`src/rtl/pipe_dest_tracker.sv`:
```
// Destination/control pipeline registers for EXE, MEM and WB feeding the forwarding unit.
// Also detects load-use hazards, inserts EXE bubbles, freezes on memory wait and counts stalls.
module pipe_dest_tracker #(
  parameter int RN_W  = 5,
  parameter int CNT_W = 16
) (
  input  logic             clock,
  input  logic             reset,
  input  logic             id_valid,
  input  logic             id_wreg,
  input  logic             id_m2reg,
  input  logic [RN_W-1:0]  id_rn,
  input  logic [RN_W-1:0]  id_rs,
  input  logic [RN_W-1:0]  id_rt,
  input  logic             id_use_rs,
  input  logic             id_use_rt,
  input  logic             id_flush,
  input  logic             mem_busy,
  input  logic             cnt_clr,
  output logic             ewreg,
  output logic             em2reg,
  output logic [RN_W-1:0]  ern,
  output logic             mwreg,
  output logic             mm2reg,
  output logic [RN_W-1:0]  mrn,
  output logic             wwreg,
  output logic [RN_W-1:0]  wrn,
  output logic             stall,
  output logic [CNT_W-1:0] stall_cnt
);

  logic             ewreg_q, ewreg_d;
  logic             em2reg_q, em2reg_d;
  logic [RN_W-1:0]  ern_q, ern_d;
  logic             mwreg_q, mwreg_d;
  logic             mm2reg_q, mm2reg_d;
  logic [RN_W-1:0]  mrn_q, mrn_d;
  logic             wwreg_q, wwreg_d;
  logic [RN_W-1:0]  wrn_q, wrn_d;
  logic [CNT_W-1:0] stall_cnt_q, stall_cnt_d;

  logic lu;
  logic src_hit;
  logic id_wreg_eff;
  logic exe_bubble;

  assign src_hit = (id_use_rs && (ern_q == id_rs)) || (id_use_rt && (ern_q == id_rt));
  // A flushed ID instruction never waits for an operand it will not use.
  assign lu = id_valid && !id_flush && ewreg_q && em2reg_q && (ern_q != '0) && src_hit;

  assign id_wreg_eff = id_wreg && (id_rn != '0);
  assign exe_bubble  = lu || id_flush || !id_valid;

  always_comb begin
    ewreg_d     = ewreg_q;
    em2reg_d    = em2reg_q;
    ern_d       = ern_q;
    mwreg_d     = mwreg_q;
    mm2reg_d    = mm2reg_q;
    mrn_d       = mrn_q;
    wwreg_d     = wwreg_q;
    wrn_d       = wrn_q;
    stall_cnt_d = stall_cnt_q;

    if (!mem_busy) begin
      mwreg_d  = ewreg_q;
      mm2reg_d = em2reg_q;
      mrn_d    = ern_q;
      wwreg_d  = mwreg_q;
      wrn_d    = mrn_q;
      if (exe_bubble) begin
        ewreg_d  = 1'b0;
        em2reg_d = 1'b0;
        ern_d    = '0;
      end else begin
        ewreg_d  = id_wreg_eff;
        em2reg_d = id_m2reg && id_wreg;
        // Non-writing instructions carry rn=0 so no stage shows wreg=0 with a live rn.
        ern_d    = id_wreg_eff ? id_rn : '0;
      end
      if (lu && (stall_cnt_q != {CNT_W{1'b1}})) begin
        stall_cnt_d = stall_cnt_q + 1'b1;
      end
    end

    if (cnt_clr) begin
      stall_cnt_d = '0;
    end
  end

  always_ff @(posedge clock or posedge reset) begin
    if (reset) begin
      ewreg_q     <= 1'b0;
      em2reg_q    <= 1'b0;
      ern_q       <= '0;
      mwreg_q     <= 1'b0;
      mm2reg_q    <= 1'b0;
      mrn_q       <= '0;
      wwreg_q     <= 1'b0;
      wrn_q       <= '0;
      stall_cnt_q <= '0;
    end else begin
      ewreg_q     <= ewreg_d;
      em2reg_q    <= em2reg_d;
      ern_q       <= ern_d;
      mwreg_q     <= mwreg_d;
      mm2reg_q    <= mm2reg_d;
      mrn_q       <= mrn_d;
      wwreg_q     <= wwreg_d;
      wrn_q       <= wrn_d;
      stall_cnt_q <= stall_cnt_d;
    end
  end

  assign ewreg     = ewreg_q;
  assign em2reg    = em2reg_q;
  assign ern       = ern_q;
  assign mwreg     = mwreg_q;
  assign mm2reg    = mm2reg_q;
  assign mrn       = mrn_q;
  assign wwreg     = wwreg_q;
  assign wrn       = wrn_q;
  assign stall     = lu || mem_busy;
  assign stall_cnt = stall_cnt_q;

endmodule
```
`config.mk`:
```
export PLATFORM = ihp-sg13g2
export DESIGN_NAME = pipe_dest_tracker
export DESIGN_NICKNAME = d
export VERILOG_FILES = /design/src/rtl/pipe_dest_tracker.sv
export SDC_FILE = /design/constraint.sdc
export NUM_CORES = 1
export LEC_CHECK = 0
export ABC_AREA = 1
export BUFFER_PORTS_ARGS = -buffer_cell sg13g2_buf_4
export CAP_MARGIN = 15
export CORE_MARGIN = 20
export CORE_UTILIZATION = 53
export CTS_BUF_LIST = sg13g2_buf_8
export DETAILED_ROUTE_END_ITERATION = 6
export PLACE_DENSITY = 0.84
export SLEW_MARGIN = 0
export SYNTH_ARGS = -nofsm -noshare
export SYNTH_HDL_FRONTEND = slang
export SYNTH_SLANG_ARGS = --single-unit
```
`constraint.sdc`:
```
create_clock -name clock -period 2.02 [get_ports clock]
set_input_delay 0.101 -clock clock [delete_from_list [all_inputs] [get_ports clock]]
set_output_delay 0.101 -clock clock [all_outputs]
set_load 0.01 [all_outputs]
```
==> metrics, run 1 <==
status=completed; TritonCTS clock tree=built; number of antenna diodes=0; first-pass GRT wire length=10.7 mm; GRT Util Overall=6.64%; clock insertion delay at the later pin of the skew report=0.16 ns; Synth warnings=1; Post-Place Cells=297; final setup fails=0; Setup Slack @ Placement=0.131 ns; Period minus WS final=1.90 ns; Critical R2R Capture=stall_cnt[8]; DP HPWL=5.72 mm; post-synthesis simple-gate area fraction=31.5%; Total Power=0.00162 W; per-cell routed wire length=22.0 um; initial core utilization=56.7%; post-layout net count=337; max-fanout violation count=0; die width=120 um; xor/xnor share of the synthesized area=1.27%; FP Rows=20; Power Dens Cells=353 nW/um^2; post-route setup TNS=0 ns; FMAX=527 MHz; Worst VDD drop=2.73 mV; Die Y=120 um; Fillers=270; Worst Setup Start Kind=flip-flop; H-tree levels=3; r2r setup slk=0.12 ns; Cell variety after synth=24; Critical Path AT=1.95 ns; DRT Metal2 WL=3.77 mm; die area=14500 um^2; post-synthesis compound-gate area fraction=5.78%; Synth Cell Area=3420 um^2; Initial DRT Pass Iterations=4; RePlAce Congestion=0.537; Root Buffer=buf_8; min-delay worst type=input port to flip-flop; synthesized netlist cell count=226; Mapped Nets=251; antenna violations before repair=0; Cell Count, Final, Fillers Out=314; drc violations=0; clock tree buffer depth=2; worst-path fanout max=8; final hold vios=0; Syn-to-layout area delta=34.7%; Tcrit/Tclk final=93.9%; clk slew on worst S/H paths=0.03 ns; worst-margin pin slew=0.229 ns; CTS Sinks=36; class of the most critical setup path=flip-flop to flip-flop; pin count of the biggest net entering global routing=9; num ports=62; Critical Path RT=2.07 ns; routed vias/inst=5.50; share of cells above drive strength 1=24.8%; port buffer count=61; Core Area=6020 um^2; maxcap violations=0; clock skew=0.00179 ns; synthesized flop and latch total=36; Worst setup EP type=flip-flop; GR Overflow Total=0; Mapped Avg Cell Area=15.1 um^2; Metal3 wire length=3.01 mm; max-slew violations=0; Max-slew headroom=90.9%; CP Capture Point=stall_cnt[8]; sequential share of the synthesized area=51.6%; Via Count=1727; number of global-route vias before repair=1748; largest family of logic cells by synthesized area=simple AND/OR/NAND/NOR gates; Post-CTS Hold Fix Bufs=0; crit path from=stall_cnt[0]; post-synthesis mux area share=3.18%; drt total wl=6.91 mm; Starting DRT DRC Count=88; WL Metal4=131 um; setup ws final=0.123 ns; FF-to-FF Start=stall_cnt[0]; CTS Buf Count=9; Well Taps=0; Leakage=125 nW; Routed Antenna Nets=0; FF-to-FF path depth=12
## state kept, by name, summed over array words and instances (netlist names)
| name | flops |
|---|---|
| em2reg | 1 |
| ern | 5 |
| ewreg | 1 |
| mm2reg | 1 |
| mrn | 5 |
| mwreg | 1 |
| stall_cnt | 16 |
| wrn | 5 |
| wwreg | 1 |
## worst min-delay path by stage
stage	start	endpoint	cells past startpoint
2_1_floorplan	id_m2reg	em2reg	2
3_3_place_gp	cnt_clr	stall_cnt[15]	2
3_5_place_dp	cnt_clr	stall_cnt[15]	2
4_1_cts	cnt_clr	stall_cnt[15]	2
5_1_grt	cnt_clr	stall_cnt[15]	2
6_report	cnt_clr	stall_cnt[15]	2
## cells in the mapped netlist, drive strengths merged
library cell	instances	area [um^2]
inv	25	138
nand2	48	359
nor4	4	43.5
nand4	5	54.4
buf	6	74.4
dlygate4sd2	1	14.5
o21ai	16	145
a21oi	3	27.2
nand3	24	218
mux2	6	109
xor2	2	29.0
nand2b	2	18.1
a22oi	1	10.8
nor2b	2	18.1
xnor2	1	14.5
dfrbpq	36	1760
nor2	25	181
nor3	18	185
a221oi	1	14.5
## final cells by class
cell class,count,area [um^2],share of cell area (%)
inverters,25,138,3.00
flip-flops and latches,36,1760,38.3
repair buffers,82,1040,22.6
multi-input cells,158,1430,31.0
clock inverters,4,21.8,0.473
clock buffers,9,212,4.61
## worst max-delay path, stage by stage, from the launching register on
cell	delay, ns
dfrbpq_1	0.24
nand2_2	0.09
nor3_2	0.14
nand4_1	0.21
nor3_2	0.18
nand4_1	0.19
nor3_2	0.13
nand3_1	0.14
nand2_2	0.10
nand2_2	0.12
buf_2	0.15
nand2_1	0.05
nand2_1	0.04
## report_power, final
group | internal (W) | total, W | switching [W]
clock network | 0.000332 | 0.000512 | 0.000180
registers | 0.000991 | 0.00100 | 0.00000861
logic | 0.0000603 | 0.000113 | 0.0000525
total | 0.00138 | 0.00162 | 0.000241
## cell families (layout without fill, tap and decap cells)
group,count (synthesis),in the layout
simple gates,128,128
flops,36,36
buf+inv,32,120
compound gates,21,21
mux,6,6
xor+xnor,3,3
## layer usage
layer   vias up  GRT usage [%]  share of wire, %
Metal5        -              0                 0
Metal4        0              0               1.9
Metal3       25           10.4                44
Metal2      749           16.9                55
Metal1      953              -                 -
## through the flow
step / hold WS (ns) / utilization [%] / area (um^2)
5_1_grt: 0.104 / 76.4 / 4600
2_1_floorplan: 0.207 / - / 3420
6_report: 0.104 / 76.4 / 4600
3_5_place_dp: 0.272 / 72.0 / 4340
3_3_place_gp: 0.268 / 72.0 / 4340
4_1_cts: 0.0973 / 75.9 / 4570
## placed cells by master (no fill, tap or decap)
cell | synthesis | final
xor2_1 | 2 | 2
nor3_2 | 3 | 3
a221oi_1 | 1 | 1
dfrbpq_1 | 36 | 36
nor3_1 | 15 | 15
buf_8 | 1 | 9
buf_2 | 0 | 1
nor2b_1 | 2 | 2
nor4_1 | 4 | 4
nand2b_1 | 2 | 2
inv_1 | 24 | 28
inv_2 | 1 | 1
nand3_1 | 24 | 24
o21ai_1 | 16 | 16
buf_1 | 3 | 20
buf_4 | 2 | 61
nor2_1 | 25 | 25
nand2_1 | 45 | 45
a22oi_1 | 1 | 1
nand2_2 | 3 | 3
nand4_1 | 5 | 5
mux2_1 | 6 | 6
a21oi_1 | 3 | 3
xnor2_1 | 1 | 1
## what timing repair did
item,CTS,global route
setup endpoints to repair,0,8
setup buffers,0,4
resized for setup,0,1
(Power assumes the default switching activity.)
==> run 2, diff against run 1 <==
- ABC_AREA: 1 -> not set
- PLACE_DENSITY: 0.84 -> 0.85
==> run 2 against run 1 <==
  * Sequential share of layout area grew 1.7 points
  * Clock skew grew 0.0011 ns
  * Combinational power is essentially flat
  * Clock power grew 2%
  * Worst hold slack lost 0.023 ns
  * Critical path type unchanged
  * Largest cell class unchanged
  * Highest routed layer unchanged
==> metrics, run 2 <==
maxcap violations=0 (unchanged); Max-slew headroom=86.5% (-4.4 points); Largest stage delay, worst path=0.31 ns (+0.07 ns); die area=14000 um^2 (-3.5%); Routed Antenna Nets=0 (unchanged); pin count of the biggest net entering global routing=9 (unchanged); clock skew=0.00284 ns (+0.00105 ns); Design Area, Final=4410 um^2 (-4.2%); Well Taps=0 (unchanged); Period minus WS final=1.69 ns (-0.204 ns); count leader, synth=dfrbpq_1; TritonCTS clock tree=built; post_cts resized=0 (unchanged); synth cell count leaders=dfrbpq_1, mux2_1, nor2_1; RePlAce Congestion=0.551 (+2.6%); Top FF cell, synth=dfrbpq_1; clock insertion delay at the later pin of the skew report=0.17 ns (about the same); max-slew violations=0 (unchanged); die width=118 um (-1.8%); Worst Setup Start Kind=flip-flop; Tcrit/Tclk final=83.8% (-10 points); Initial DRT Pass Iterations=4 (unchanged); Mapped Avg Cell Area=19.2 um^2 (+27%); CTS Sinks=36 (unchanged); Critical Path RT=2.06 ns (about the same); share of cells above drive strength 1=29.1% (+4.2 points); Worst VDD drop=4.39 mV (+61%); post-CTS setup buffers=0 (unchanged); DP Area=4170 um^2 (-3.8%); Mapped Nets=194 (-23%); final hold vios=0 (unchanged); first-pass GRT wire length=10.6 mm (-0.54%); Synth area leader=dfrbpq_1; Starting DRT DRC Count=82 (-6.8%); post-route setup TNS=0 ns (unchanged); status=completed; min-delay worst type=input port to flip-flop; most common cell after layout, fill and taps aside=buf_4; synth top area cells=dfrbpq_1, mux2_1, a21o_1; worst-margin pin slew=0.339 ns (+0.109 ns); clock tree buffer depth=2 (unchanged); Power Dens Cells=371 nW/um^2 (+5.2%); final design utilization=78.9% (+2.5 points); num ports=62 (unchanged); Syn-to-layout area delta=36.1%; Post-CTS Hold Fix Bufs=0 (unchanged); clk slew on worst S/H paths=0.03 ns (about the same); drt total wl=6.83 mm (-1.2%); most frequent cells in the layout=buf_4, dfrbpq_1, mux2_1; drc violations=0 (unchanged); Synth top area share=54.5% (+2.9 points); Total Power=0.00164 W (+0.75%); initial core utilization=58.0% (+1.2 points); GRT Util Overall=6.99% (+0.35 points); port buffer count=61 (unchanged); post-layout net count=274 (-19%); Slowest cell on crit path=o21ai_1; Leakage=111 nW (-11%); antenna violations before repair=0 (unchanged); unrepaired setup endpoints after global routing=false; DP HPWL=5.58 mm (-2.4%); Via Count=1438 (-17%); FP Rows=19 (-5.0%); worst-path fanout max=8 (unchanged); Synth Cell Area=3240 um^2 (-5.3%); Cell variety after synth=24 (unchanged); Core Area=5580 um^2 (-7.3%); class of the most critical setup path=flip-flop to flip-flop; CP cell instances=nand4_1, or4_1, o21ai_1, nor4_2, buf_1, a21o_1, a21oi_1; synthesized flop and latch total=36 (unchanged); per-cell routed wire length=27.2 um (+24%); routed vias/inst=5.73 (+4.2%); final setup fails=0 (unchanged); Critical Path AT=1.73 ns (-0.22 ns); H-tree levels=3 (unchanged); Root Buffer=buf_8; number of global-route vias before repair=1550 (-11%); max-fanout violation count=0 (unchanged); synthesized netlist cell count=169 (-25%); max reg flops=16 (unchanged); GR Overflow Total=0 (unchanged); FMAX=591 MHz (+12%); WHS=0.0815 ns (-0.0229 ns); sequential share of the synthesized area=54.5% (+2.9 points); number of antenna diodes=0 (unchanged); CTS Buf Count=9 (unchanged); Worst setup EP type=flip-flop; Die Y=118 um (-1.8%); Synth warnings=1 (unchanged)
[run 2: stage by stage]
stage                     instances  setup WS, ns
after floorplan                 169         0.562
after global placement          238         0.435
after detailed placement        238         0.328
after CTS                       251         0.323
after global routing            251         0.156
final                           251         0.328
[run 2: worst max-delay path: cells and delay by family (launching register included)]
family / cells / cell delay [ns]
compound gates: 3 / 0.53
buf+inv: 1 / 0.16
flops: 1 / 0.23
simple gates: 3 / 0.64
[run 2: worst paths after layout]
kind                            slack, ns           from  cells after the start            end
max in group asynchronous            1.26          reset                      4         wrn[4]
worst max-delay path                 0.33   stall_cnt[7]                      7  stall_cnt[10]
worst min register to register       0.30  stall_cnt[15]                      2  stall_cnt[15]
worst max register to register       0.33   stall_cnt[7]                      7  stall_cnt[10]
min in group asynchronous            0.32          reset                      2   stall_cnt[3]
worst min-delay path                 0.08        cnt_clr                      2   stall_cnt[9]
[run 2: power breakdown]
group / internal, W / switching, W
Sequential: 0.000991 / 0.0000126
Combinational: 0.0000665 / 0.0000449
Clock: 0.000332 / 0.000190
Total: 0.00139 / 0.000247
[run 2: area by class of cell]
cell class              count  area, um^2
flip-flops and latches     36        1760
multi-input cells         116        1360
fillers                   217        1180
repair buffers             75         987
clock buffers               9         212
inverters                  11        59.9
clock inverters             4        21.8
[run 2: kinds of logic after synthesis]
group                     count (synthesis)  synth area share, %
DFF                                      36                 54.5
muxes                                    16                 8.96
xor gates and xnor gates                 17                 7.62
AOI/OAI and AO/OA                        21                 7.28
buffers and inverters                    17                 3.42
and+or+nand+nor                          62                 18.3
[run 2: layer usage]
metal / part of all wire [%] / track usage, % / vias to the layer above / wire length [um]
Metal1: - / - / 771 / -
Metal4: 1.1 / 0 / 0 / 76
Metal3: 42 / 10.4 / 22 / 2890
Metal2: 56 / 18.6 / 645 / 3860
Metal5: 0 / 0 / - / 0
==> run 3, diff against run 2 <==
- ABC_AREA: not set -> 1
- PLACE_DENSITY: 0.85 -> 0.84
- clock period: 2.02 -> 1.68 ns (I/O delays scaled with it)
==> run 3 against run 2 <==
  * Routed wire length is 8.0% higher
  * Non-clock buffer count is 15 higher
  * Combinational power increased by 29%
  * Count of clock-buffer cells in the layout stayed put
  * First-iteration DRC count up 46%
  * Sequential cell count unchanged
  * Die area up 3.7%
  * Highest routed layer unchanged
  * Via count rose by 25%
  * Sequential share of layout area decreased by 3.2 points
  * Global-route usage fell by 0.080 points
  * Sequential power increased by 20%
  * Final cell count up 28%
==> metrics, run 3 (synthesis results as in run 1) <==
CP Capture Point=stall_cnt[7]; Die Y=120 um (+1.8%); clock tree buffer depth=2 (unchanged); post-layout net count=345 (+26%); pin count of the biggest net entering global routing=9 (unchanged); FMAX=604 MHz (+2.2%); crit path from=stall_cnt[0]; class of the most critical setup path=flip-flop to flip-flop; Initial DRT Pass Iterations=4 (unchanged); max-fanout violation count=0 (unchanged); Worst VDD drop=4.20 mV (-4.3%); antenna violations before repair=0 (unchanged); clock insertion delay at the later pin of the skew report=0.16 ns (about the same); DP HPWL=5.53 mm (-0.80%); H-tree levels=3 (unchanged); Leakage=118 nW (+6.0%); clock skew=0.00236 ns (-0.000487 ns); GRT Util Overall=6.91% (-0.080 points); Slowest cell on crit path=dfrbpq_2; critical path depth=12 (+5); Fillers=246 (+13%); Critical Path AT=1.70 ns (-0.03 ns); Critical R2R Capture=stall_cnt[7]; CTS Buf Count=9 (unchanged); share of cells above drive strength 1=33.9% (+4.8 points); worst-margin pin slew=0.250 ns (-0.0891 ns); Worst Setup Start Kind=flip-flop; unrepaired setup endpoints after global routing=true; initial core utilization=56.7% (-1.2 points); Period minus WS final=1.66 ns (-0.0359 ns); per-cell routed wire length=22.9 um (-16%); first-pass GRT wire length=11.0 mm (+3.4%); Power Dens Cells=411 nW/um^2 (+11%); Well Taps=0 (unchanged); FF-to-FF Start=stall_cnt[0]; die area=14500 um^2 (+3.7%); Largest stage delay, worst path=0.19 ns (-0.12 ns); CP cell instances=nand2_2, nor3_2, nand4_1, nor3_2, nand4_1, nor3_2, nand3_1, nand2_2, nand2_2, buf_8, nand2_2, nand2_1; Hold Crit Start=id_m2reg; RePlAce Congestion=0.539 (-2.2%); routed vias/inst=5.56 (-2.9%); FF-to-FF path depth=12 (+5); Register Area=1770 um^2 (+0.41%); Syn-to-layout area delta=40.7%; Routed Antenna Nets=0 (unchanged); Core Area=6020 um^2 (+7.9%); FP Rows=20 (+1); CP dominant cell by count=nand2_2; number of global-route vias before repair=1780 (+15%); final hold vios=0 (unchanged); status=completed; worst path buffer plus inverter count=1 (unchanged); Critical Path RT=1.72 ns (-0.34 ns); Cell Count, Final, Fillers Out=322 (+28%); Root Buffer=buf_8; CP delay by family, top=simple AND/OR/NAND/NOR gates; drc violations=0 (unchanged); most frequent cells in the layout=buf_4, dfrbpq_1, inv_1; r2r setup slk=0.02 ns (-0.30 ns); number of antenna diodes=0 (unchanged); worst-path fanout max=8 (unchanged); die width=120 um (+1.8%); Hold Crit Depth=3 (+1); Max-slew headroom=90.0% (+3.6 points); drt total wl=7.37 mm (+8.0%); TritonCTS clock tree=built; most common cell after layout, fill and taps aside=buf_4; final setup fails=0 (unchanged); num ports=62 (unchanged); clk slew on worst S/H paths=0.03 ns (about the same); area of the multi-input gates=1520 um^2 (+11%); Worst setup EP type=flip-flop; maxcap violations=0 (unchanged); max-slew violations=0 (unchanged); Starting DRT DRC Count=120 (+46%); min-delay worst type=input port to flip-flop; port buffer count=61 (unchanged); WHS=0.0930 ns (+0.0115 ns); CTS Sinks=36 (unchanged); Via Count=1791 (+25%); max reg flops=16 (unchanged); GR Overflow Total=0 (unchanged); Post-Place Cells=302 (+27%); Tcrit/Tclk final=98.6% (+15 points)
[run 3: changes by cell type in the layout (fill, tap and decap cells not counted), sizes merged, moves of 12 or more]
cell   before  now
a21o       12    0
nor3        3   18
inv        15   29
nor2       13   25
nand2       3   48
o21ai       2   16
buf        84   99
nand3       8   24
[run 3: where the power goes]
group,switching (W),internal (W)
Clock,0.000230,0.000400
Combinational,0.0000670,0.0000763
Sequential,0.0000103,0.00119
[run 3: what timing repair did]
item	in CTS	in global routing
cloned	0	0
hold buffers	0	0
pin swaps	0	6
setup endpoints to repair	4	15
resized for setup	1	38
setup buffers	0	7
[run 3: how the worst min path moves through the flow]
| stage | end | slack (ns) |
|---|---|---|
| floorplan | em2reg | 0.19 |
| global placement | em2reg | 0.26 |
| detailed placement | em2reg | 0.26 |
| CTS | em2reg | 0.08 |
| global route | em2reg | 0.09 |
| finish | em2reg | 0.09 |
[run 3: worst reg2reg max path, delay by kind of cell, from the launching register on]
kind	cells	stage delay (ns)
buffers and inverters	1	0.11
and+or+nand+nor	11	1.24
DFF	1	0.19
[run 3: cell type report]
cell class	count	area share, %
inverter	25	2.87
clock buffer	9	4.41
multi-input combinational	158	31.5
sequential	36	36.8
clock inverter	4	0.453
timing repair buffer	90	24.0
[run 3: per-stage QoR]
step	area (um^2)	power (W)	utilization, %	setup WS [ns]	TNS, ns
finish	4810	0.00198	79.8	0.0236	0
CTS	4610	0.00198	76.5	0.0121	0
floorplan	3420	0.00127	-	0.0366	0
detailed placement	4370	0.00135	72.6	0.00919	0
global placement	4370	0.00135	72.6	0.135	0
global route	4810	0.00204	79.8	-0.0902	-1.14
[run 3: per-layer routing]
metal / vias to the layer above / wire length (um) / track usage [%]
Metal1: 971 / - / -
Metal5: - / 0 / 0
Metal2: 781 / 4080 / 17.8
Metal4: 0 / 181 / 0
Metal3: 39 / 3110 / 10.7
